This run uses the ASAP7 PDK with modified .lib files. The gates' delay, capacitance and power values were changed, so the results differ from those of the original ASAP7. The other PDK files (.lef, .gds, wire RC) are unchanged.

--- src/rtl/stonyman_seq.sv ---
// stonyman_seq: frame-capture sequencer for the Stonyman 112x112 vision chip.
// On a START_CAPTURE strobe it walks every pixel in row-major order. It steers
// the chip pointer/value registers with RESP/INCP/RESV/INCV pulses, runs one
// external ADC conversion per pixel and pushes each sample into the pixel FIFO.
module stonyman_seq #(
    parameter int unsigned ROWS          = 112,
    parameter int unsigned COLS          = 112,
    parameter int unsigned PULSE_CYCLES  = 4,
    parameter int unsigned SETTLE_CYCLES = 16
) (
    input  logic       PCLK,
    input  logic       PRESERN,
    input  logic       START_CAPTURE,
    output logic       BUSY,
    output logic       RESP,
    output logic       INCP,
    output logic       RESV,
    output logic       INCV,
    output logic       ADC_START,
    input  logic       ADC_DONE,
    input  logic [7:0] ADC_DATA,
    input  logic       FIFO_FULL,
    output logic       FIFO_WREN,
    output logic [7:0] FIFO_DATA
);

    localparam logic [3:0] S_IDLE     = 4'd0;
    localparam logic [3:0] S_ROW_RESP = 4'd1;
    localparam logic [3:0] S_ROW_INCP = 4'd2;
    localparam logic [3:0] S_ROW_RESV = 4'd3;
    localparam logic [3:0] S_ROW_INCV = 4'd4;
    localparam logic [3:0] S_COL_RESP = 4'd5;
    localparam logic [3:0] S_COL_RESV = 4'd6;
    localparam logic [3:0] S_SETTLE   = 4'd7;
    localparam logic [3:0] S_CONV     = 4'd8;
    localparam logic [3:0] S_WAITDONE = 4'd9;
    localparam logic [3:0] S_PUSH     = 4'd10;
    localparam logic [3:0] S_COL_INCV = 4'd11;

    localparam logic [15:0] PULSE_HI    = 16'(PULSE_CYCLES);
    localparam logic [15:0] PULSE_LAST  = 16'(2 * PULSE_CYCLES - 1);
    localparam logic [15:0] SETTLE_LAST = 16'(SETTLE_CYCLES - 1);
    localparam logic [6:0]  ROW_LAST    = 7'(ROWS - 1);
    localparam logic [6:0]  COL_LAST    = 7'(COLS - 1);

    logic [3:0]  state_q, state_d;
    logic [15:0] cnt_q, cnt_d;
    logic [6:0]  r_q, r_d;
    logic [6:0]  c_q, c_d;
    logic [6:0]  incv_cnt_q, incv_cnt_d;
    logic        busy_q, busy_d;
    logic        resp_q, resp_d;
    logic        incp_q, incp_d;
    logic        resv_q, resv_d;
    logic        incv_q, incv_d;
    logic        adc_start_q, adc_start_d;
    logic        fifo_wren_q, fifo_wren_d;
    logic [7:0]  fifo_data_q, fifo_data_d;

    logic        pulse_end;
    logic        pulse_hi;
    logic [15:0] cnt_inc;

    // Next-state logic. Outputs are decoded from the next state so every pin
    // is a flop that lines up exactly with the state it belongs to.
    always_comb begin
        state_d     = state_q;
        cnt_d       = cnt_q;
        r_d         = r_q;
        c_d         = c_q;
        incv_cnt_d  = incv_cnt_q;
        fifo_data_d = fifo_data_q;
        pulse_end   = (cnt_q == PULSE_LAST);
        cnt_inc     = cnt_q + 16'd1;

        case (state_q)
            S_IDLE: begin
                cnt_d = '0;
                if (!START_CAPTURE) begin
                    r_d     = '0;
                    state_d = S_ROW_RESP;
                end
            end
            S_ROW_RESP: begin
                if (pulse_end) begin
                    cnt_d   = '0;
                    state_d = S_ROW_INCP;
                end else begin
                    cnt_d = cnt_inc;
                end
            end
            S_ROW_INCP: begin
                if (pulse_end) begin
                    cnt_d   = '0;
                    state_d = S_ROW_RESV;
                end else begin
                    cnt_d = cnt_inc;
                end
            end
            S_ROW_RESV: begin
                if (pulse_end) begin
                    cnt_d      = '0;
                    incv_cnt_d = '0;
                    state_d    = S_ROW_INCV;
                end else begin
                    cnt_d = cnt_inc;
                end
            end
            S_ROW_INCV: begin
                // The row-select test happens at the start of each pulse slot,
                // so row 0 spends one idle cycle here and emits no INCV.
                if (cnt_q == '0 && incv_cnt_q == r_q) begin
                    state_d = S_COL_RESP;
                end else if (pulse_end) begin
                    cnt_d      = '0;
                    incv_cnt_d = incv_cnt_q + 7'd1;
                end else begin
                    cnt_d = cnt_inc;
                end
            end
            S_COL_RESP: begin
                if (pulse_end) begin
                    cnt_d   = '0;
                    state_d = S_COL_RESV;
                end else begin
                    cnt_d = cnt_inc;
                end
            end
            S_COL_RESV: begin
                if (pulse_end) begin
                    cnt_d   = '0;
                    c_d     = '0;
                    state_d = S_SETTLE;
                end else begin
                    cnt_d = cnt_inc;
                end
            end
            S_SETTLE: begin
                if (cnt_q == SETTLE_LAST) begin
                    cnt_d   = '0;
                    state_d = S_CONV;
                end else begin
                    cnt_d = cnt_inc;
                end
            end
            S_CONV: begin
                cnt_d   = '0;
                state_d = S_WAITDONE;
            end
            S_WAITDONE: begin
                if (ADC_DONE) begin
                    fifo_data_d = ADC_DATA;
                    cnt_d       = '0;
                    state_d     = S_PUSH;
                end
            end
            S_PUSH: begin
                // cnt 0: wait for room; cnt 1: the single write cycle.
                if (cnt_q == '0) begin
                    if (!FIFO_FULL) begin
                        cnt_d = 16'd1;
                    end
                end else begin
                    cnt_d = '0;
                    if (c_q < COL_LAST) begin
                        state_d = S_COL_INCV;
                    end else if (r_q < ROW_LAST) begin
                        r_d     = r_q + 7'd1;
                        state_d = S_ROW_RESP;
                    end else begin
                        state_d = S_IDLE;
                    end
                end
            end
            S_COL_INCV: begin
                if (pulse_end) begin
                    cnt_d   = '0;
                    c_d     = c_q + 7'd1;
                    state_d = S_SETTLE;
                end else begin
                    cnt_d = cnt_inc;
                end
            end
            default: begin
                cnt_d   = '0;
                state_d = S_IDLE;
            end
        endcase

        pulse_hi    = (cnt_d < PULSE_HI);
        busy_d      = (state_d != S_IDLE);
        resp_d      = (state_d == S_ROW_RESP || state_d == S_COL_RESP) && pulse_hi;
        incp_d      = (state_d == S_ROW_INCP) && pulse_hi;
        resv_d      = (state_d == S_ROW_RESV || state_d == S_COL_RESV) && pulse_hi;
        incv_d      = ((state_d == S_ROW_INCV && incv_cnt_d != r_d) ||
                       state_d == S_COL_INCV) && pulse_hi;
        adc_start_d = (state_d == S_CONV);
        fifo_wren_d = !(state_d == S_PUSH && cnt_d == 16'd1);
    end

    // State, counters and registered outputs; reset aborts any frame at once.
    always_ff @(posedge PCLK or negedge PRESERN) begin
        if (!PRESERN) begin
            state_q     <= S_IDLE;
            cnt_q       <= '0;
            r_q         <= '0;
            c_q         <= '0;
            incv_cnt_q  <= '0;
            busy_q      <= 1'b0;
            resp_q      <= 1'b0;
            incp_q      <= 1'b0;
            resv_q      <= 1'b0;
            incv_q      <= 1'b0;
            adc_start_q <= 1'b0;
            fifo_wren_q <= 1'b1;
            fifo_data_q <= '0;
        end else begin
            state_q     <= state_d;
            cnt_q       <= cnt_d;
            r_q         <= r_d;
            c_q         <= c_d;
            incv_cnt_q  <= incv_cnt_d;
            busy_q      <= busy_d;
            resp_q      <= resp_d;
            incp_q      <= incp_d;
            resv_q      <= resv_d;
            incv_q      <= incv_d;
            adc_start_q <= adc_start_d;
            fifo_wren_q <= fifo_wren_d;
            fifo_data_q <= fifo_data_d;
        end
    end

    assign BUSY      = busy_q;
    assign RESP      = resp_q;
    assign INCP      = incp_q;
    assign RESV      = resv_q;
    assign INCV      = incv_q;
    assign ADC_START = adc_start_q;
    assign FIFO_WREN = fifo_wren_q;
    assign FIFO_DATA = fifo_data_q;

endmodule

--- config.mk ---
export PLATFORM = asap7
export DESIGN_NAME = stonyman_seq
export DESIGN_NICKNAME = d
export VERILOG_FILES = /design/src/rtl/stonyman_seq.sv
export SDC_FILE = /design/constraint.sdc
export NUM_CORES = 1
export LEC_CHECK = 0
export BUFFER_PORTS_ARGS = -buffer_cell BUFx3_ASAP7_75t_R
export CORE_MARGIN = 2.5
export CORE_UTILIZATION = 30
export CORNER = TC
export DETAILED_ROUTE_END_ITERATION = 6
export PLACE_DENSITY = 0.44
export SYNTH_ARGS = -nofsm -noshare
export SYNTH_HDL_FRONTEND = slang
export SYNTH_SLANG_ARGS = --single-unit
export TC_NLDM_LIB_FILES = /design/modified/asap7sc7p5t_AO_RVT_TT_nldm_211120.lib /design/modified/asap7sc7p5t_INVBUF_RVT_TT_nldm_220122.lib /design/modified/asap7sc7p5t_OA_RVT_TT_nldm_211120.lib /design/modified/asap7sc7p5t_SIMPLE_RVT_TT_nldm_211120.lib /design/modified/asap7sc7p5t_SEQ_RVT_TT_nldm_220123.lib
--- constraint.sdc ---
# times in ps, capacitances in fF
create_clock -name PCLK -period 540 [get_ports PCLK]
set_input_delay 108 -clock PCLK [delete_from_list [all_inputs] [get_ports PCLK]]
set_output_delay 108 -clock PCLK [all_outputs]
set_load 5 [all_outputs]
--- asap7_excerpts/config.mk ---
# Some lines of asap7/config.mk
# A value set with ?= is a default, which the design's own settings replace.
export DONT_USE_CELLS          = *x1p*_ASAP7* *xp*_ASAP7*
export DONT_USE_CELLS          += SDF* ICG*
export PLACE_DENSITY ?= 0.60
export MIN_ROUTING_LAYER       ?= M2
export MIN_CLK_ROUTING_LAYER   ?= M4
export MAX_ROUTING_LAYER       ?= M7
--- asap7_excerpts/tech.lef ---
# Some lines of asap7/lef/asap7_tech_1x_201209.lef
LAYER M2
  TYPE ROUTING ;
  DIRECTION HORIZONTAL ;
  WIDTH 0.018 ;
  PITCH 0.045 0.036 ;
END M2
LAYER M3
  TYPE ROUTING ;
  DIRECTION VERTICAL ;
  PITCH 0.036 ;
  WIDTH 0.018 ;
END M3
LAYER M4
  TYPE ROUTING ;
  DIRECTION HORIZONTAL ;
  PITCH 0.048 ;
  WIDTH 0.024 ;
END M4
LAYER M5
  TYPE ROUTING ;
  DIRECTION VERTICAL ;
  PITCH 0.048 ;
  WIDTH 0.024 ;
END M5
LAYER M6
  TYPE ROUTING ;
  DIRECTION HORIZONTAL ;
  PITCH 0.064 ;
  WIDTH 0.032 ;
END M6
LAYER M7
  TYPE ROUTING ;
  DIRECTION VERTICAL ;
  PITCH 0.064 ;
  WIDTH 0.032 ;
  TYPE ROUTING ;
  DIRECTION VERTICAL ;
END M7
# Some lines of asap7/lef/asap7sc7p5t_28_R_1x_220121a.lef
SITE asap7sc7p5t
  CLASS CORE ;
  SIZE 0.054 BY 0.270 ;
END asap7sc7p5t
--- asap7_excerpts/setRC.tcl ---
# Some lines of asap7/setRC.tcl
# kohm/um and fF/um, for estimates until the routed wires are extracted.
set_layer_rc -layer M2 -resistance 4.62311E-02 -capacitance 1.84542E-01
set_layer_rc -layer M3 -resistance 3.63251E-02 -capacitance 1.53955E-01
set_layer_rc -layer M4 -resistance 2.03083E-02 -capacitance 1.89434E-01
set_layer_rc -layer M5 -resistance 1.93005E-02 -capacitance 1.71593E-01
set_layer_rc -layer M6 -resistance 1.18619E-02 -capacitance 1.76146E-01
set_layer_rc -layer M7 -resistance 1.25311E-02 -capacitance 1.47030E-01
set_wire_rc -signal -resistance 3.23151E-02 -capacitance 1.73323E-01
set_wire_rc -clock -resistance 5.13971E-02 -capacitance 1.44549E-01
--- asap7_excerpts/modified/cells.lib ---
/* Modified .lib (not the original ASAP7 values) */
/* An excerpt, not the whole library; the values are the modified ones that the flow read. Cells:
   for some kinds of gate, the type with the most instances after synthesis of run 1. Some cells of
   the worst setup path after synthesis of run 1 are included. Some of that path's arcs have their
   delay table, with only the index points near the path's slews and loads. Further tables are
   examples, with their first few index points only. All files have the units and conditions of the
   first. Other cells, attributes and tables are omitted. */
/* /design/modified/asap7sc7p5t_AO_RVT_TT_nldm_211120.lib (modified) */
library (asap7sc7p5t_AO_RVT_TT_nldm_211120) {
  delay_model : table_lookup;
  capacitive_load_unit (1,ff);
  leakage_power_unit : "1pW";
  time_unit : "1ps";
  voltage_unit : "1V";
  nom_voltage : 0.7;
  lu_table_template (delay_template_7x7_x1) {
    variable_1 : input_net_transition;
    variable_2 : total_output_net_capacitance;
  }
  power_lut_template (power_template_7x7_x1) {
    variable_1 : input_transition_time;
    variable_2 : total_output_net_capacitance;
  }
  cell (AO21x1_ASAP7_75t_R) {
    area : 0.08748;
    leakage_power () {
      value : 52.1732;
    }
    pin (Y) {
      direction : output;
      function : "(A1 * A2) + (B)";
      max_capacitance : 46.08;
      internal_power () {
        related_pin : "B";
        when : "(!A1 * !A2)";
        rise_power (power_template_7x7_x1) {
          index_1 ("5, 10");
          index_2 ("0.72, 1.44, 2.88");
          values ( \
            "0.0768147, 0.0798958, 0.0824182", \
            "0.0736531, 0.0765601, 0.0791753" \
          );
        }
      }
    }
    pin (A1) {
      direction : input;
      capacitance : 0.650549;
    }
    pin (A2) {
      direction : input;
      capacitance : 0.666923;
    }
    pin (B) {
      direction : input;
      capacitance : 0.667762;
    }
  }
  cell (AOI211x1_ASAP7_75t_R) {
    area : 0.17496;
    pin (Y) {
      direction : output;
      function : "(!A1 * !B * !C) + (!A2 * !B * !C)";
      max_capacitance : 46.08;
      timing () {
        related_pin : "A1";
        timing_sense : negative_unate;
        timing_type : combinational;
        cell_rise (delay_template_7x7_x1) {
          index_1 ("20, 40");
          index_2 ("0.72, 1.44");
          values ( \
            "20.1065, 25.2168", \
            "23.7971, 29.5249" \
          );
        }
      }
    }
    pin (A1) {
      direction : input;
      capacitance : 0.960982;
    }
    pin (A2) {
      direction : input;
      capacitance : 1.05892;
    }
    pin (B) {
      direction : input;
      capacitance : 1.03039;
    }
    pin (C) {
      direction : input;
      capacitance : 1.1281;
    }
  }
}
/* /design/modified/asap7sc7p5t_INVBUF_RVT_TT_nldm_220122.lib (modified) */
library (asap7sc7p5t_INVBUF_RVT_TT_nldm_211120) {
  lu_table_template (delay_template_7x7_x1) {
    variable_1 : input_net_transition;
    variable_2 : total_output_net_capacitance;
  }
  power_lut_template (power_template_7x7_x1) {
    variable_1 : input_transition_time;
    variable_2 : total_output_net_capacitance;
  }
  cell (BUFx2_ASAP7_75t_R) {
    area : 0.0729;
    leakage_power () {
      value : 95.4982;
    }
    pin (Y) {
      direction : output;
      function : "A";
      max_capacitance : 92.16;
    }
    pin (A) {
      direction : input;
      capacitance : 0.571679;
    }
  }
  cell (BUFx3_ASAP7_75t_R) {
    area : 0.08748;
    pin (Y) {
      direction : output;
      function : "A";
      max_capacitance : 92.16;
      timing () {
        related_pin : "A";
        timing_sense : positive_unate;
        timing_type : combinational;
        cell_fall (delay_template_7x7_x1) {
          index_1 ("5, 10, 20");
          index_2 ("5.76, 11.52");
          values ( \
            "18.5528, 24.0058", \
            "19.9454, 25.4169", \
            "22.9377, 28.2704" \
          );
        }
      }
    }
    pin (A) {
      direction : input;
      capacitance : 0.673661;
    }
  }
  cell (INVx1_ASAP7_75t_R) {
    area : 0.04374;
    leakage_power () {
      value : 28.1373;
    }
    pin (Y) {
      direction : output;
      function : "!A";
      max_capacitance : 46.08;
      timing () {
        related_pin : "A";
        timing_sense : negative_unate;
        timing_type : combinational;
        cell_rise (delay_template_7x7_x1) {
          index_1 ("5, 10, 20");
          index_2 ("0.72, 1.44");
          values ( \
            "6.97622, 9.93966", \
            "8.78635, 11.7321", \
            "11.7091, 15.4213" \
          );
        }
      }
      internal_power () {
        related_pin : "A";
        rise_power (power_template_7x7_x1) {
          index_1 ("5, 10, 20");
          index_2 ("0.72, 1.44");
          values ( \
            "0.0887505, 0.0910726", \
            "0.084853, 0.0870437", \
            "0.0834864, 0.0848713" \
          );
        }
      }
    }
    pin (A) {
      direction : input;
      capacitance : 0.818305;
    }
  }
}
/* /design/modified/asap7sc7p5t_OA_RVT_TT_nldm_211120.lib (modified) */
library (asap7sc7p5t_OA_RVT_TT_nldm_211120) {
  lu_table_template (delay_template_7x7_x1) {
    variable_1 : input_net_transition;
    variable_2 : total_output_net_capacitance;
  }
  cell (OAI21x1_ASAP7_75t_R) {
    area : 0.11664;
    leakage_power () {
      value : 126.077;
    }
    pin (Y) {
      direction : output;
      function : "(!A1 * !A2) + (!B)";
      max_capacitance : 46.08;
      timing () {
        related_pin : "A1";
        timing_sense : negative_unate;
        timing_type : combinational;
        cell_rise (delay_template_7x7_x1) {
          index_1 ("5, 10, 20");
          index_2 ("0.72, 1.44");
          values ( \
            "9.81502, 12.5223", \
            "11.2562, 13.9907", \
            "14.2454, 17.1218" \
          );
        }
      }
    }
    pin (A1) {
      direction : input;
      capacitance : 1.54624;
    }
    pin (A2) {
      direction : input;
      capacitance : 1.32397;
    }
    pin (B) {
      direction : input;
      capacitance : 1.73846;
    }
  }
}
/* /design/modified/asap7sc7p5t_SIMPLE_RVT_TT_nldm_211120.lib (modified) */
library (asap7sc7p5t_SIMPLE_RVT_TT_nldm_211120) {
  lu_table_template (delay_template_7x7_x1) {
    variable_1 : input_net_transition;
    variable_2 : total_output_net_capacitance;
  }
  cell (AND4x1_ASAP7_75t_R) {
    area : 0.10206;
    leakage_power () {
      value : 71.8597;
    }
    pin (Y) {
      direction : output;
      function : "(A * B * C * D)";
      max_capacitance : 46.08;
      timing () {
        related_pin : "D";
        timing_sense : positive_unate;
        timing_type : combinational;
        cell_rise (delay_template_7x7_x1) {
          index_1 ("20, 40");
          index_2 ("0.72, 1.44, 2.88");
          values ( \
            "37.5048, 42.3641, 50.5263", \
            "40.5478, 45.4712, 53.6621" \
          );
        }
      }
    }
    pin (A) {
      direction : input;
      capacitance : 0.618405;
    }
    pin (B) {
      direction : input;
      capacitance : 0.574622;
    }
    pin (C) {
      direction : input;
      capacitance : 0.571276;
    }
    pin (D) {
      direction : input;
      capacitance : 0.59049;
    }
  }
  cell (NAND2x1_ASAP7_75t_R) {
    area : 0.08748;
    leakage_power () {
      value : 41.9683;
    }
    pin (Y) {
      direction : output;
      function : "(!A) + (!B)";
      max_capacitance : 46.08;
      timing () {
        related_pin : "A";
        timing_sense : negative_unate;
        timing_type : combinational;
        cell_rise (delay_template_7x7_x1) {
          index_1 ("5, 10, 20");
          index_2 ("0.72, 1.44, 2.88");
          values ( \
            "12.245, 15.7427, 22.5649", \
            "14.2691, 17.8817, 24.6811", \
            "18.5858, 22.1303, 29.014" \
          );
        }
      }
    }
    pin (A) {
      direction : input;
      capacitance : 0.92087;
    }
    pin (B) {
      direction : input;
      capacitance : 0.921008;
    }
  }
  cell (NOR2x1_ASAP7_75t_R) {
    area : 0.08748;
    leakage_power () {
      value : 41.0314;
    }
    pin (Y) {
      direction : output;
      function : "(!A * !B)";
      max_capacitance : 46.08;
      timing () {
        related_pin : "A";
        timing_sense : negative_unate;
        timing_type : combinational;
        cell_rise (delay_template_7x7_x1) {
          index_1 ("5, 10");
          index_2 ("0.72, 1.44, 2.88");
          values ( \
            "12.4398, 16.2004, 23.6087", \
            "14.4552, 18.2454, 25.6922" \
          );
        }
      }
    }
    pin (A) {
      direction : input;
      capacitance : 1.28174;
    }
    pin (B) {
      direction : input;
      capacitance : 1.30199;
    }
  }
  cell (OR4x1_ASAP7_75t_R) {
    area : 0.10206;
    leakage_power () {
      value : 59.514;
    }
    pin (Y) {
      direction : output;
      function : "(A) + (B) + (C) + (D)";
      max_capacitance : 46.08;
    }
    pin (A) {
      direction : input;
      capacitance : 0.721372;
    }
    pin (B) {
      direction : input;
      capacitance : 0.667745;
    }
    pin (C) {
      direction : input;
      capacitance : 0.66281;
    }
    pin (D) {
      direction : input;
      capacitance : 0.686351;
    }
  }
  cell (OR5x1_ASAP7_75t_R) {
    area : 0.11664;
    pin (Y) {
      direction : output;
      function : "(A) + (B) + (C) + (D) + (E)";
      max_capacitance : 46.08;
      timing () {
        related_pin : "D";
        timing_sense : positive_unate;
        timing_type : combinational;
        cell_fall (delay_template_7x7_x1) {
          index_1 ("40, 80, 160");
          index_2 ("0.72, 1.44");
          values ( \
            "61.1614, 66.5628", \
            "67.6569, 73.1983", \
            "76.9268, 82.6939" \
          );
        }
      }
    }
    pin (A) {
      direction : input;
      capacitance : 0.62516;
    }
    pin (B) {
      direction : input;
      capacitance : 0.568297;
    }
    pin (C) {
      direction : input;
      capacitance : 0.566287;
    }
    pin (D) {
      direction : input;
      capacitance : 0.56705;
    }
    pin (E) {
      direction : input;
      capacitance : 0.612192;
    }
  }
  cell (TIEHIx1_ASAP7_75t_R) {
    area : 0.04374;
    leakage_power () {
      value : 0.394575;
    }
    pin (H) {
      direction : output;
      function : "1";
    }
  }
  cell (XNOR2x2_ASAP7_75t_R) {
    area : 0.16038;
    leakage_power () {
      value : 224.71;
    }
    pin (Y) {
      direction : output;
      function : "(A * B) + (!A * !B)";
      max_capacitance : 92.16;
      timing () {
        related_pin : "A";
        timing_sense : positive_unate;
        timing_type : combinational;
        when : "B";
        cell_rise (delay_template_7x7_x1) {
          index_1 ("5, 10, 20");
          index_2 ("1.44, 2.88, 5.76");
          values ( \
            "27.0364, 31.5991, 39.4349", \
            "28.4619, 33.024, 40.8613", \
            "31.2375, 35.7845, 43.5927" \
          );
        }
      }
    }
    pin (A) {
      direction : input;
      capacitance : 0.953202;
    }
    pin (B) {
      direction : input;
      capacitance : 0.921541;
    }
  }
}
/* /design/modified/asap7sc7p5t_SEQ_RVT_TT_nldm_220123.lib (modified) */
library (asap7sc7p5t_SEQ_RVT_TT_nldm_220123) {
  lu_table_template (delay_template_7x7) {
    variable_1 : input_net_transition;
    variable_2 : total_output_net_capacitance;
  }
  power_lut_template (passive_power_template_7x1) {
    variable_1 : input_transition_time;
  }
  cell (DFFASRHQNx1_ASAP7_75t_R) {
    area : 0.37908;
    leakage_power () {
      value : 201.988;
    }
    pin (QN) {
      direction : output;
      function : "IQN";
      max_capacitance : 46.08;
      timing () {
        related_pin : "CLK";
        timing_sense : non_unate;
        timing_type : rising_edge;
        cell_fall (delay_template_7x7) {
          index_1 ("5, 10, 20");
          index_2 ("1.44, 2.88, 5.76");
          values ( \
            "53.4824, 61.8388, 74.1937", \
            "55.0693, 63.4298, 75.7845", \
            "58.1595, 66.5217, 78.8787" \
          );
        }
      }
    }
    pin (CLK) {
      direction : input;
      capacitance : 0.532334;
      internal_power () {
        when : "(!D * !RESETN * !SETN * !QN)";
        rise_power (passive_power_template_7x1) {
          index_1 ("5, 10");
          values ( \
            "0.269684, 0.266749" \
          );
        }
      }
    }
    pin (D) {
      direction : input;
      capacitance : 0.645931;
    }
    pin (RESETN) {
      direction : input;
      capacitance : 0.850758;
    }
    pin (SETN) {
      direction : input;
      capacitance : 1.24137;
    }
    ff (IQN,IQNN) {
      clear : "!SETN";
      clocked_on : "CLK";
      next_state : "!D";
      preset : "!RESETN";
    }
  }
}
# results with the modified .lib
Word level (Yosys, flattened, before mapping)
Cells that the tools add are included.

storage, ports and cells
  output and inout bits = 15
  bits in writable memories = 0
  ROM bits = 0
  memories = 0
  bits in registers = 56
  word-level logic and storage cells = 98
  input port bits = 13
  bits in latches = 0

operators by class
  multipliers = 0
  bitwise gates (word level) = 0
  add/subtract/negate cells = 4
  equal/unequal tests = 27
  muxes and demuxes = 32
  div/mod/pow operators = 0
  shift-type cells = 0
  $lt $le $gt $ge = 3
  reductions and logical operators = 19

operators by type and width
  operator                 count
  $mux W16                 6
  $pmux W16 S5             1
  $mux W7                  9
  $mux W4                  11
  $pmux W4 S11             1
  $pmux W7 S2              3
  $eq A4 B3 Y1 const B     7
  $eq A4 B4 Y1 const B     7
  $add A7 B1 Y7 const B    3
  $add A16 B1 Y16 const B  1
  $eq A16 B1 Y1 const B    1
  $eq A16 B3 Y1 const B    1
  $eq A16 B4 Y1 const B    1
  $eq A4 B2 Y1 const B     4
  $logic_not A16 Y1        1
  $lt A16 B3 Y1 const B    1
  $lt A7 B7 Y1 const B     2
  $eq A4 B1 Y1 const B     2
  $eq A7 B7 Y1             1
  $logic_and A1 B1 Y1      7
  $ne A7 B7 Y1             1
  $reduce_or A6 Y1         1
  $logic_not A4 Y1         1
  $ne A2 B2 Y1 const B     2
  other kinds (8)          10

Longest topological paths before layout
Gate-level depths: netlist of run 1.

  depth in word-level cells = 9
  depth in mapped cells = 11
  mapped depth without buffers = 9

Least setup slack after synthesis of run 1
Ideal clock, no wire load.

  path kind = register -> register
  start point = reg cnt_q[3]
  end point = reg incp_q, in the netlist INCP
  data required time = 517.0 ps
  buffers on the path = 1
  cell stages (with the launch flop) = 10
  setup slack = 29.9 ps
  arrival = 487.1 ps
  period minus slack after synthesis = 510.1 ps
  library setup time = 23.0 ps
  cells stage by stage = DFFASRHQNx1 > OR5x1 > BUFx3 > OR3x2 > OR5x2 > AO221x1 > AOI211x1 > AND4x1 > AND4x2 > AND5x2

on the way
  longest elaborated chain between the ends = 6
  elaborated cells on any way between the ends = 24
  classes of those cells = 1 x add/sub; 1 x order compare; 3 x eq/ne; 16 x mux; 3 x reduce/logical

RTL lines
  element                                          RTL line  source
  start: declaration                               47        logic [15:0] cnt_q, cnt_d;
  start signal: assignment                         219       cnt_q <= cnt_d;
  $add A16 B1 Y16 (tied with other cells)          74        cnt_inc = cnt_q + 16'd1;
  $mux W16 or $logic_and A1 B1 Y1 (tied branches)  --
  $mux W16 or $mux W4 (tied branches)              112       if (cnt_q == '0 && incv_cnt_q == r_q) begin
  $pmux W16 S5 or $pmux W4 S11 (tied branches)     76        case (state_q)
  $lt A16 B3 Y1 or $eq A4 B2 Y1 (tied branches)    190, 193
  $logic_and A1 B1 Y1 (*)                          193       incp_d = (state_d == S_ROW_INCP) && pulse_hi;
  net incp_d                                       53        logic incp_q, incp_d;
  end signal: assignment                           225       incp_q <= incp_d;
  end: declaration                                 53

The timed path passes the listed nets; every way through them passes the cells marked *.
A chain may end at the register's enable or synchronous reset.

Worst setup path after layout of run 1
  start point = reg cnt_q[7]
  end point = reg incp_q, in the netlist INCP

Same word-level chain as after synthesis.

Cells and area after synthesis of run 1, for the excerpt's cell types
instances and area
  cell type                      count  area (sq um)
  DFFASRHQNx1                    56     21.228
  INVx1                          56     2.449
  AO21x1                         38     3.324
  BUFx2                          29     2.114
  NOR2x1                         23     2.012
  AND4x1                         21     2.143
  OAI21x1                        19     2.216
  OR4x1                          19     1.939
  NAND2x1                        14     1.225
  XNOR2x2                        8      1.283
  OR5x1                          4      0.467
  BUFx3                          4      0.350
  AOI211x1                       1      0.175
  TIEHIx1                        1      0.044
  types not in the excerpt (25)  139    15.557
  total                          432    56.527

Worst setup path after synthesis of run 1, arc by arc
Ideal clock, no wire load.

start of the path
  path kind = register -> register
  launch clock arrival = 0.0 ps

arc by arc
  cell type    arc        edges         input transition (ps)  fanout  output load (fF)  cell delay (ps)  arrival at the output (ps)
  DFFASRHQNx1  CLK -> QN  rise -> fall  0.0                    6       4.53              67.3             67.3
  OR5x1        D -> Y     fall -> fall  44.7                   1       0.67              61.6             128.9
  BUFx3        A -> Y     fall -> fall  19.0                   7       6.32              23.2             152.1
  OR3x2        B -> Y     fall -> fall  15.4                   4       3.71              50.9             202.9
  OR5x2        E -> Y     fall -> fall  26.6                   4       3.88              80.7             283.6
  AO221x1      B2 -> Y    fall -> fall  34.9                   2       1.45              47.5             331.1
  AOI211x1     A1 -> Y    fall -> rise  21.5                   1       0.59              19.5             350.6
  AND4x1       D -> Y     rise -> rise  26.6                   1       0.57              37.5             388.1
  AND4x2       C -> Y     rise -> rise  16.0                   4       2.92              49.6             437.7
  AND5x2       E -> Y     rise -> rise  27.6                   1       0.65              49.4             487.1

at the end point
  arrival = 487.1 ps
  data required time = 517.0 ps
  setup slack = 29.9 ps

# results with the modified .lib
==> metrics.log, run 1 <==
INFO  metric crit_fanout = 8
INFO  metric worst_setup_path_end_kind = flip-flop
INFO  metric synth.distinct_cells = 39
INFO  metric grt.overflow.total = 0
INFO  metric layout.nets = 525
INFO  metric ys_top_cells_by_count = 56 x DFFASRHQNx1_ASAP7_75t_R, 56 x INVx1_ASAP7_75t_R, 38 x AO21x1_ASAP7_75t_R, 29 x BUFx2_ASAP7_75t_R, 23 x NOR2x1_ASAP7_75t_R
INFO  metric cp_data_arrival_time = 544 ps
INFO  metric initial_core_util = 30.6%
INFO  metric vdd_ir_drop_max = 1910 uV
INFO  metric ant_nets = 0
INFO  metric route.detailed.drc = 0
INFO  metric synth-async-reset-ratio = 100%
INFO  metric dr_total_vias = 4155
INFO  metric synth_seq_cells = 56
INFO  metric max_slew_margin = 42.4%
INFO  metric grt_first_pass_wirelength = 2020 um
INFO  metric critical_path.startpoint_type = flip-flop
INFO  metric synthesis.area_per_instance = 0.131 sq um
INFO  metric boundaryPins = 28
INFO  metric multi_input_gate_area = 30.2 sq um
INFO  metric yosysTopAreaCell = DFFASRHQNx1_ASAP7_75t_R
INFO  metric postSynthCellCount = 432
INFO  metric share_of_layout_cells_above_drive_strength_1 = 27.1%
INFO  metric outcome = finished clean
INFO  metric core_area = 184 sq um
INFO  metric clock_insertion_delay_at_the_later_pin_of_the_skew_report = 52 ps
INFO  metric path_buf_inv = 0
INFO  metric synth.yosys.warnings = 1
INFO  metric layout-area-overhead-vs-synth = 14.2%
INFO  metric total_power = 395 uW
INFO  metric rsz0062_at_grt = no
INFO  metric drt_pre_antenna_iters = 4
INFO  metric total_clock_buffers_created_by_cts = 5
INFO  metric post_drt_via_cell_ratio = 6.78
INFO  metric fin_worst_skew = 4.35 ps
INFO  metric clkTransAtPathRegs = 30 ps
INFO  metric slowest_stage = DFFASRHQNx1_ASAP7_75t_R
INFO  metric dp.final_hpwl = 1010 um
INFO  metric critical_path_required_time = 575 ps
INFO  metric level_count_of_the_clock_h_tree = 2
INFO  metric setup_tns = 0 ps
INFO  metric crit_type = reg2reg
INFO  metric critPathTopFamily = simple AND/OR/NAND/NOR gates
INFO  metric pin_count_of_the_biggest_net_entering_global_routing = 57
INFO  metric m2_length = 587 um
INFO  metric post-synth-top-area-fraction = 37.6%
INFO  metric final-hold-violation-count = 0
INFO  metric first_iter_violations = 48
INFO  metric grt_usage = 4.52%
INFO  metric die_h = 18.7 um
INFO  metric dieWidth = 18.7 um
INFO  metric synth-main-ff-cell = DFFASRHQNx1_ASAP7_75t_R
INFO  metric synthesis.area = 56.5 sq um
INFO  metric p_per_area = 6120 nW/um^2
INFO  metric diodes = 0
INFO  metric layout.filler_cells = 902
INFO  metric tritoncts_clock_tree = built
INFO  metric static_leakage = 36.0 nW
INFO  metric cts.sinks = 56
INFO  metric m4_wirelength = 72 um
INFO  metric via_count_of_the_first_global_routing_pass = 3730
INFO  metric timing.final.crit_share = 94.3%
INFO  metric port_buffers = 27
INFO  metric post_layout_nonfiller_instances = 613
INFO  metric finalSetupViolations = 0
INFO  metric dpl.cell_count = 605
INFO  metric cts.repair_timing.setup_buffer_count = 0
INFO  metric m3RoutedLength = 630 um
INFO  metric finalCriticalPeriod = 509 ps
INFO  metric post_cts_resize_count = 0
INFO  metric cts.path.max_buffers = 2
INFO  metric design.die.area = 351 sq um
INFO  metric cap_viol_max_count = 0
INFO  metric worst-slew-pin-transition = 184 ps
INFO  metric critical_path.cell_chain = OR3x1 > OR3x2 > OR5x2 > AO221x1 > AOI211x1 > AND4x1 > AND4x2 > AND5x2
INFO  metric finalMaxSlewViolations = 0
INFO  metric place.gp.congestion = 0.524
INFO  metric critPathMaxStageDelay = 86 ps
INFO  metric cts_hold_repair.buffers = 0
INFO  metric synth_sequential_area_ratio = 37.6%
INFO  metric detail_route.wl_per_cell = 2.16 um
INFO  metric clk_root_buffer_cell = BUFx4_ASAP7_75t_R
INFO  metric hold_path_class = reg2reg
INFO  metric netlist_top_cells_area = DFFASRHQNx1_ASAP7_75t_R 38%, AO21x1_ASAP7_75t_R 5.9%, INVx1_ASAP7_75t_R 4.3%
INFO  metric wl = 1320 um
INFO  metric final-seq-area = 21.2 sq um
INFO  metric timing.fmax = 1960 MHz
INFO  metric floorplan.rows = 50
-- kinds of logic after synthesis --
family	count (synthesis)	synth area share, %
compound gates	109	21.6
other cells	1	0.0774
buf+inv	90	8.95
xor+xnor	16	4.54
simple gates	160	27.3
flops	56	37.6
-- area by class of cell --
class,count,share of cell area (%)
Tie cell,56,3.79
Multi-Input combinational cell,285,46.8
Sequential cell,56,32.9
Timing Repair Buffer,52,7.05
Inverter,56,3.79
Tap cell,100,4.52
Clock buffer,5,0.790
Clock inverter,3,0.407
-- flip-flops by register name, indices dropped and copies added (netlist names) --
name	flops
cnt_q	16
FIFO_DATA	8
c_q	7
incv_cnt_q	7
r_q	7
state_q	4
ADC_START	1
BUSY	1
FIFO_WREN	1
INCP	1
INCV	1
RESP	1
RESV	1
-- metal layers --
metal / share of wire, % / track usage (%) / vias up
M5: 2.5 / 1.05 / 0
M2: 44 / 10.8 / 2353
M6: 0 / 0 / 0
M7: 0 / 0 / -
M4: 5.4 / 1.12 / 27
M1: - / - / 1608
M3: 48 / 8.91 / 167
-- path summary, 6_finish.rpt --
check                      slack (ps)  cells after the start  startpoint            to
max                                31                      8    cnt_q[7]          INCP
min                                65                      2      c_q[0]        c_q[0]
max reg2reg                        31                      8    cnt_q[7]          INCP
min reg2reg                        65                      2      c_q[0]        c_q[0]
max in group asynchronous         396                      1     PRESERN     FIFO_WREN
min in group asynchronous          68                      1     PRESERN  FIFO_DATA[6]
-- stage by stage --
step	hold slack (ps)	cell area (sq um)	worst slack, ps	utilization (%)
3_3_place_gp	66.5	63.8	40.8	34.6
5_1_grt	67.1	64.6	20.6	35.0
4_1_cts	65.4	64.6	31.8	35.0
3_5_place_dp	66.4	63.8	34.6	34.6
2_1_floorplan	63.1	58.9	29.9	-
6_report	65.1	64.6	31.0	35.0
-- report_power, final --
part / internal, mW / total [mW] / switching, mW / leakage [nW]
registers: 0.0991 / 0.113 / 0.0137 / 5.88
clock network: 0.0148 / 0.0631 / 0.0483 / 0.587
logic: 0.0698 / 0.219 / 0.150 / 29.6
total: 0.184 / 0.395 / 0.212 / 36.0
-- worst reg2reg max path: cells and delay by family (launching register included) --
family / cells / stage delay (ps)
compound gates: 2 / 71
flops: 1 / 86
simple gates: 6 / 335
-- placed cells by master (no fill, tap or decap), drive strengths merged, types with 6 or more instances in the layout --
cell and instances:
INV 59, BUF 57, DFFASRHQN 56, TIEHI 56
AO21 38, NOR2 23, AND4 23, AND2 19
OAI21 19, OR4 19, OR3 19, OA21 17
AND3 15, NAND2 14, OR2 14, XNOR2 8
XOR2 8, AOI22 7, AOI21 6
No activity file was read; power rests on OpenSTA's default activity.
==> inputs of run 2 (changes only) <==
--- a/config.mk
+++ b/config.mk
@@ -6,7 +6,7 @@
 export NUM_CORES = 1
 export LEC_CHECK = 0
 export BUFFER_PORTS_ARGS = -buffer_cell BUFx3_ASAP7_75t_R
-export CORE_MARGIN = 2.5
+export CORE_MARGIN = 1
 export CORE_UTILIZATION = 30
 export CORNER = TC
 export DETAILED_ROUTE_END_ITERATION = 6
==> constraint.sdc (replaced) <==
# times in ps, capacitances in fF
create_clock -name PCLK -period 540 [get_ports PCLK]
set_input_delay 27 -clock PCLK [delete_from_list [all_inputs] [get_ports PCLK]]
set_output_delay 27 -clock PCLK [all_outputs]
set_load 5 [all_outputs]
# results with the modified .lib
==> run 2 against run 1 <==
- global-route usage rose by 1.9 points
- critical path depth did not move
- clock power rose by 22%
- cell area rose by 2.1%
- hold slack got worse by 61 ps
- combinational power barely moved
- non-clock buffer count rose by 10
- register-to-register slack improved by 7 ps
- highest routed layer unchanged
==> metrics.log, run 2 (synthesized netlist as in run 1, its figures left out) <==
INFO  metric largest_register_ffs = 16 (unchanged)
INFO  metric worst_setup_slack_for_register_to_register_paths = 38 ps (+7 ps)
INFO  metric hold_path_class = in2async
INFO  metric worst-slew-pin-transition = 174 ps (-10.3 ps)
INFO  metric finalMaxSlewViolations = 0 (unchanged)
INFO  metric critPathTopFamily = simple AND/OR/NAND/NOR gates
INFO  metric critical_path.startpoint_type = flip-flop
INFO  metric die_h = 15.7 um (-16%)
INFO  metric dp.final_hpwl = 968 um (-3.9%)
INFO  metric route.detailed.drc = 0 (unchanged)
INFO  metric final_cell_mix = 56 x DFFASRHQNx1_ASAP7_75t_R, 56 x TIEHIx1_ASAP7_75t_R, 56 x INVx1_ASAP7_75t_R
INFO  metric max_slew_margin = 45.6% (+3.2 points)
INFO  metric tritoncts_clock_tree = built
INFO  metric path_buf_inv = 0 (unchanged)
INFO  metric static_leakage = 37.1 nW (+3.0%)
INFO  metric critical_path_required_time = 577 ps (+2 ps)
INFO  metric m3RoutedLength = 613 um (-2.7%)
INFO  metric critical_path.cell_chain = OR3x1 > OR3x2 > OR5x2 > AO221x1 > AOI211x1 > AND4x1 > AND4x2 > AND5x2
INFO  metric vdd_ir_drop_max = 1900 uV (-0.20%)
INFO  metric cts.path.max_buffers = 2 (unchanged)
INFO  metric worst_setup_path_end_kind = flip-flop
INFO  metric total_clock_buffers_created_by_cts = 5 (unchanged)
INFO  metric post_drt_via_cell_ratio = 6.80 (+0.27%)
INFO  metric m2_length = 568 um (-3.2%)
INFO  metric timing.fmax = 1990 MHz (+1.5%)
INFO  metric r2r_start = cnt_q[9]
INFO  metric rsz0062_at_grt = no
INFO  metric timing.final.crit_share = 92.9% (-1.4 points)
INFO  metric clk_root_buffer_cell = BUFx4_ASAP7_75t_R
INFO  metric fin_worst_skew = 4.54 ps (+0.186 ps)
INFO  metric finalCriticalPeriod = 502 ps (-7.29 ps)
INFO  metric boundaryPins = 28 (unchanged)
INFO  metric layout.nets = 535 (+1.9%)
INFO  metric cp_data_arrival_time = 539 ps (-6 ps)
INFO  metric initial_core_util = 30.6% (unchanged)
INFO  metric detail_route.wl_per_cell = 2.07 um (-4.0%)
INFO  metric gr-usage-m3 = 12.2% (+3.3 points)
INFO  metric m4_usage = 1.53% (+0.41 points)
INFO  metric layout-area-overhead-vs-synth = 16.6%
INFO  metric m4_wirelength = 89 um (+24%)
INFO  metric grt_first_pass_wirelength = 2030 um (+0.89%)
INFO  metric dieWidth = 15.7 um (-16%)
INFO  metric clock_insertion_delay_at_the_later_pin_of_the_skew_report = 53 ps (about the same)
INFO  metric drt_pre_antenna_iters = 2 (-2)
INFO  metric final_util = 35.7% (+0.72 points)
INFO  metric cts.repair_timing.setup_buffer_count = 0 (unchanged)
INFO  metric p_per_area = 6190 nW/um^2 (+1.1%)
INFO  metric critPathMaxStageDelay = 83 ps (-3 ps)
INFO  metric grt_usage = 6.47% (+1.9 points)
INFO  metric crit_type = reg2reg
INFO  metric layout.filler_cells = 910 (+0.89%)
INFO  metric cap_viol_max_count = 0 (unchanged)
INFO  metric wl = 1290 um (-2.4%)
INFO  metric outcome = finished clean
INFO  metric preCtsSetupSlack = 41.2 ps (+6.59 ps)
INFO  metric ant_nets = 0 (unchanged)
INFO  metric level_count_of_the_clock_h_tree = 2 (unchanged)
INFO  metric crit_start = cnt_q[9]
INFO  metric final-hold-violation-count = 0 (unchanged)
INFO  metric place.gp.congestion = 0.539 (+2.9%)
INFO  metric crit_fanout = 5 (-3)
INFO  metric diodes = 0 (unchanged)
INFO  metric cts.sinks = 56 (unchanged)
INFO  metric pin_count_of_the_biggest_net_entering_global_routing = 57 (unchanged)
INFO  metric r2r_end = INCP
INFO  metric design.die.area = 247 sq um (-29%)
INFO  metric post-route-worst-setup-slack = 38.3 ps (+7.29 ps)
INFO  metric global_route.peak_usage_layer = M2
INFO  metric slowest_stage = OR5x2_ASAP7_75t_R
INFO  metric use_m2 = 16.4% (+5.6 points)
INFO  metric port_buffers = 27 (unchanged)
INFO  metric grt.overflow.total = 0 (unchanged)
INFO  metric clkTransAtPathRegs = 32 ps (+2 ps)
INFO  metric share_of_layout_cells_above_drive_strength_1 = 28.5% (+1.4 points)
INFO  metric floorplan.rows = 50 (unchanged)
INFO  metric first_iter_violations = 117 (+140%)
INFO  metric core_area = 184 sq um (unchanged)
INFO  metric holdWs = 4.55 ps (-60.6 ps)
INFO  metric register_with_the_highest_flop_count = cnt_q
INFO  metric total_power = 408 uW (+3.1%)
INFO  metric setup_tns = 0 ps (unchanged)
INFO  metric r2r.worst_path.cells = 8 (unchanged)
INFO  metric via_count_of_the_first_global_routing_pass = 3837 (+2.9%)
INFO  metric dr_total_vias = 4234 (+1.9%)
INFO  metric finalSetupViolations = 0 (unchanged)
-- run 2: how the worst max path moves through the flow --
stage | endpoint | slack [ps] | cells past startpoint
after floorplan | INCP | 30 | 9
after CTS | INCP | 40 | 8
after global routing | INCP | 29 | 8
after detailed placement | INCP | 41 | 8
final | INCP | 38 | 8
after global placement | INCP | 47 | 8
-- run 2: what timing repair did --
action / 4_1_cts / 5_1_grt
hold buffers: 6 / 3
resized for setup: 0 / 0
hold endpoints to repair: 10 / 3
-- run 2: per-layer routing --
layer	up-vias	share of wire [%]
M7	-	0
M6	0	0
M5	0	1.5
M4	23	6.9
M3	199	47
M2	2384	44
M1	1628	-
-- run 2: final cells by class --
cell class	count	area [sq um]	area share [%]
Inverter	56	2.45	3.72
Multi-Input combinational cell	285	30.2	45.8
Sequential cell	56	21.2	32.2
Tie cell	56	2.45	3.72
Clock inverter	2	0.408	0.620
Clock buffer	6	0.948	1.44
Timing Repair Buffer	62	5.29	8.03
Tap cell	100	2.92	4.43
-- run 2: power by group --
| part | total (mW) | internal, mW | switching (mW) |
|---|---|---|---|
| logic | 0.217 | 0.0692 | 0.148 |
| clock network | 0.0771 | 0.0279 | 0.0492 |
| registers | 0.113 | 0.0991 | 0.0142 |
-- run 2: worst reg2reg max path, delay by kind of cell, from the launching register on --
family,cells,stage delay (ps)
AOI/OAI and AO/OA,2,71
DFF,1,78
and+or+nand+nor,6,337
-- run 2: per-stage QoR --
step / area (sq um) / std cells
global route: 65.9 / 623
finish: 65.9 / 623
detailed placement: 63.9 / 606
floorplan: 58.9 / 487
CTS: 65.7 / 620
global placement: 63.9 / 606
==> inputs of run 3 (changes only) <==
--- a/config.mk
+++ b/config.mk
@@ -9,6 +9,7 @@
 export CORE_MARGIN = 1
 export CORE_UTILIZATION = 30
 export CORNER = TC
+export CTS_BUF_LIST = BUFx4_ASAP7_75t_R BUFx8_ASAP7_75t_R
 export DETAILED_ROUTE_END_ITERATION = 6
 export PLACE_DENSITY = 0.44
 export SYNTH_ARGS = -nofsm -noshare
==> constraint.sdc (replaced) <==
# times in ps, capacitances in fF
create_clock -name PCLK -period 540 [get_ports PCLK]
set_input_delay 27 -clock PCLK [delete_from_list [all_inputs] [get_ports PCLK]]
set_output_delay 27 -clock PCLK [all_outputs]
set_load 1 [all_outputs]
# results with the modified .lib
==> run 3 against run 2 <==
- sequential share of layout area up 0.18 points
- wire length unchanged
- count of clock-buffer cells in the layout down 1
- register-to-register slack about the same
- largest power group unchanged
- clock power down 17%
- setup slack unchanged
- global-route usage unchanged
==> metrics.log, run 3 (synthesized netlist as in run 1, its figures left out) <==
INFO  metric static_leakage = 36.6 nW (-1.2%)
INFO  metric slowest_stage = OR5x2_ASAP7_75t_R
INFO  metric r2r_end = INCP
INFO  metric total_clock_buffers_created_by_cts = 5 (unchanged)
INFO  metric grt_first_pass_wirelength = 2030 um (unchanged)
INFO  metric critical_path.cell_chain = OR3x1 > OR3x2 > OR5x2 > AO221x1 > AOI211x1 > AND4x1 > AND4x2 > AND5x2
INFO  metric cts_hold_repair.buffers = 6 (unchanged)
INFO  metric r2r.worst_path.cells = 8 (unchanged)
INFO  metric m3RoutedLength = 613 um (unchanged)
INFO  metric hold_path_class = in2async
INFO  metric design.die.area = 247 sq um (unchanged)
INFO  metric worst_setup_path_end_kind = flip-flop
INFO  metric postLayoutCellArea = 65.5 sq um (-0.55%)
INFO  metric share_of_layout_cells_above_drive_strength_1 = 28.5% (unchanged)
INFO  metric cts.sinks = 56 (unchanged)
INFO  metric port_buffers = 27 (unchanged)
INFO  metric setup_tns = 0 ps (unchanged)
INFO  metric dp.final_hpwl = 968 um (unchanged)
INFO  metric critPathTopFamily = simple AND/OR/NAND/NOR gates
INFO  metric grt.overflow.total = 0 (unchanged)
INFO  metric post_layout_nonfiller_instances = 623 (unchanged)
INFO  metric clk_root_buffer_cell = BUFx4_ASAP7_75t_R
INFO  metric tritoncts_clock_tree = built
INFO  metric worst-slew-pin-transition = 174 ps (unchanged)
INFO  metric die_h = 15.7 um (unchanged)
INFO  metric via_count_of_the_first_global_routing_pass = 3837 (unchanged)
INFO  metric crit_type = reg2reg
INFO  metric critical_path_required_time = 577 ps (about the same)
INFO  metric critPathMaxStageDelay = 83 ps (about the same)
INFO  metric final_cell_mix = 56 x DFFASRHQNx1_ASAP7_75t_R, 56 x TIEHIx1_ASAP7_75t_R, 56 x INVx1_ASAP7_75t_R
INFO  metric timing.fmax = 1990 MHz (unchanged)
INFO  metric route.detailed.drc = 0 (unchanged)
INFO  metric worst_setup_slack_for_register_to_register_paths = 38 ps (about the same)
INFO  metric max_slew_margin = 45.6% (unchanged)
INFO  metric final-hold-violation-count = 0 (unchanged)
INFO  metric p_per_area = 5920 nW/um^2 (-4.3%)
INFO  metric core_area = 184 sq um (unchanged)
INFO  metric cts.path.max_buffers = 2 (unchanged)
INFO  metric fin_worst_skew = 4.56 ps (+0.0200 ps)
INFO  metric diodes = 0 (unchanged)
INFO  metric clock_insertion_delay_at_the_later_pin_of_the_skew_report = 53 ps (about the same)
INFO  metric dpl.cell_count = 606 (unchanged)
INFO  metric finalSetupViolations = 0 (unchanged)
INFO  metric m2_length = 568 um (unchanged)
INFO  metric initial_core_util = 30.6% (unchanged)
INFO  metric dieWidth = 15.7 um (unchanged)
INFO  metric critical_path.startpoint_type = flip-flop
INFO  metric rsz0062_at_grt = no
INFO  metric register_with_the_highest_flop_count = cnt_q
INFO  metric grt_usage = 6.47% (unchanged)
INFO  metric r2r_start = cnt_q[9]
INFO  metric level_count_of_the_clock_h_tree = 2 (unchanged)
INFO  metric drt_pre_antenna_iters = 2 (unchanged)
INFO  metric ant_nets = 0 (unchanged)
INFO  metric dr_total_vias = 4234 (unchanged)
INFO  metric cp_data_arrival_time = 539 ps (about the same)
INFO  metric floorplan.rows = 50 (unchanged)
INFO  metric layout.nets = 535 (unchanged)
INFO  metric cap_viol_max_count = 0 (unchanged)
INFO  metric finalMaxSlewViolations = 0 (unchanged)
INFO  metric boundaryPins = 28 (unchanged)
INFO  metric detail_route.wl_per_cell = 2.07 um (unchanged)
INFO  metric post_cts_resize_count = 0 (unchanged)
INFO  metric total_power = 388 uW (-4.9%)
INFO  metric timing.final.crit_share = 92.9% (unchanged)
INFO  metric preCtsSetupSlack = 41.2 ps (unchanged)
INFO  metric layout-area-overhead-vs-synth = 15.9%
INFO  metric outcome = finished clean
INFO  metric largest_register_ffs = 16 (unchanged)
INFO  metric finalCriticalPeriod = 502 ps (unchanged)
INFO  metric wl = 1290 um (unchanged)
INFO  metric m4_wirelength = 89 um (unchanged)
INFO  metric cts.repair_timing.setup_buffer_count = 0 (unchanged)
INFO  metric path_buf_inv = 0 (unchanged)
INFO  metric post_drt_via_cell_ratio = 6.80 (unchanged)
INFO  metric dpl_cell_area = 63.9 sq um (unchanged)
INFO  metric pin_count_of_the_biggest_net_entering_global_routing = 57 (unchanged)
INFO  metric place.gp.congestion = 0.539 (unchanged)
INFO  metric crit_fanout = 5 (unchanged)
INFO  metric vdd_ir_drop_max = 1900 uV (about the same)
INFO  metric clkTransAtPathRegs = 32 ps (about the same)
INFO  metric layout.filler_cells = 911 (+0.11%)
INFO  metric first_iter_violations = 117 (unchanged)
INFO  metric post-route-worst-setup-slack = 38.3 ps (unchanged)
==> run 3: report_power, final <==
part / switching [mW] / internal (mW) / total, mW
clock network: 0.0491 / 0.0149 / 0.0640
logic: 0.142 / 0.0690 / 0.211
registers: 0.0142 / 0.0991 / 0.113
==> run 3: worst max path at each step <==
stage                     startpoint  slack [ps]  depth (start not counted)  endpoint
after global routing        cnt_q[2]          29                          8      INCP
after floorplan             cnt_q[3]          30                          9      INCP
final                       cnt_q[9]          38                          8      INCP
after detailed placement    cnt_q[2]          41                          8      INCP
after global placement      cnt_q[2]          47                          8      INCP
after CTS                   cnt_q[2]          40                          8      INCP
==> run 3: worst reg2reg max path, stage by stage (launching register included) <==
cell and delay [ps]:
DFFASRHQNx1_ASAP7_75t_R 78, OR3x1_ASAP7_75t_R 51, OR3x2_ASAP7_75t_R 56, OR5x2_ASAP7_75t_R 84, AO221x1_ASAP7_75t_R 49, AOI211x1_ASAP7_75t_R 22, AND4x1_ASAP7_75t_R 40, AND4x2_ASAP7_75t_R 54
AND5x2_ASAP7_75t_R 52
==> run 3: metrics by stage <==
step,utilization [%],hold slack (ps)
2_1_floorplan,-,2.47
3_3_place_gp,34.6,53.1
3_5_place_dp,34.6,53.2
4_1_cts,35.4,3.25
5_1_grt,35.5,1.12
6_report,35.5,4.55
==> run 3: routing by layer <==
| metal | global-route usage (%) | part of all wire (%) | up-vias |
|---|---|---|---|
| M6 | 0 | 0 | 0 |
| M4 | 1.53 | 6.9 | 23 |
| M7 | 0 | 0 | - |
| M1 | - | - | 1628 |
| M2 | 16.4 | 44 | 2384 |
| M3 | 12.2 | 47 | 199 |
| M5 | 1.36 | 1.5 | 0 |
==> run 3: area by class of cell <==
type                            instances  area, sq um  area share, %
Multi-Input combinational cell        285         30.2           46.1
Sequential cell                        56         21.2           32.4
Clock buffer                            5        0.510          0.779
Clock inverter                          3        0.481          0.734
Inverter                               56         2.45           3.74
Tap cell                              100         2.92           4.45
Timing Repair Buffer                   62         5.29           8.08
Tie cell                               56         2.45           3.74
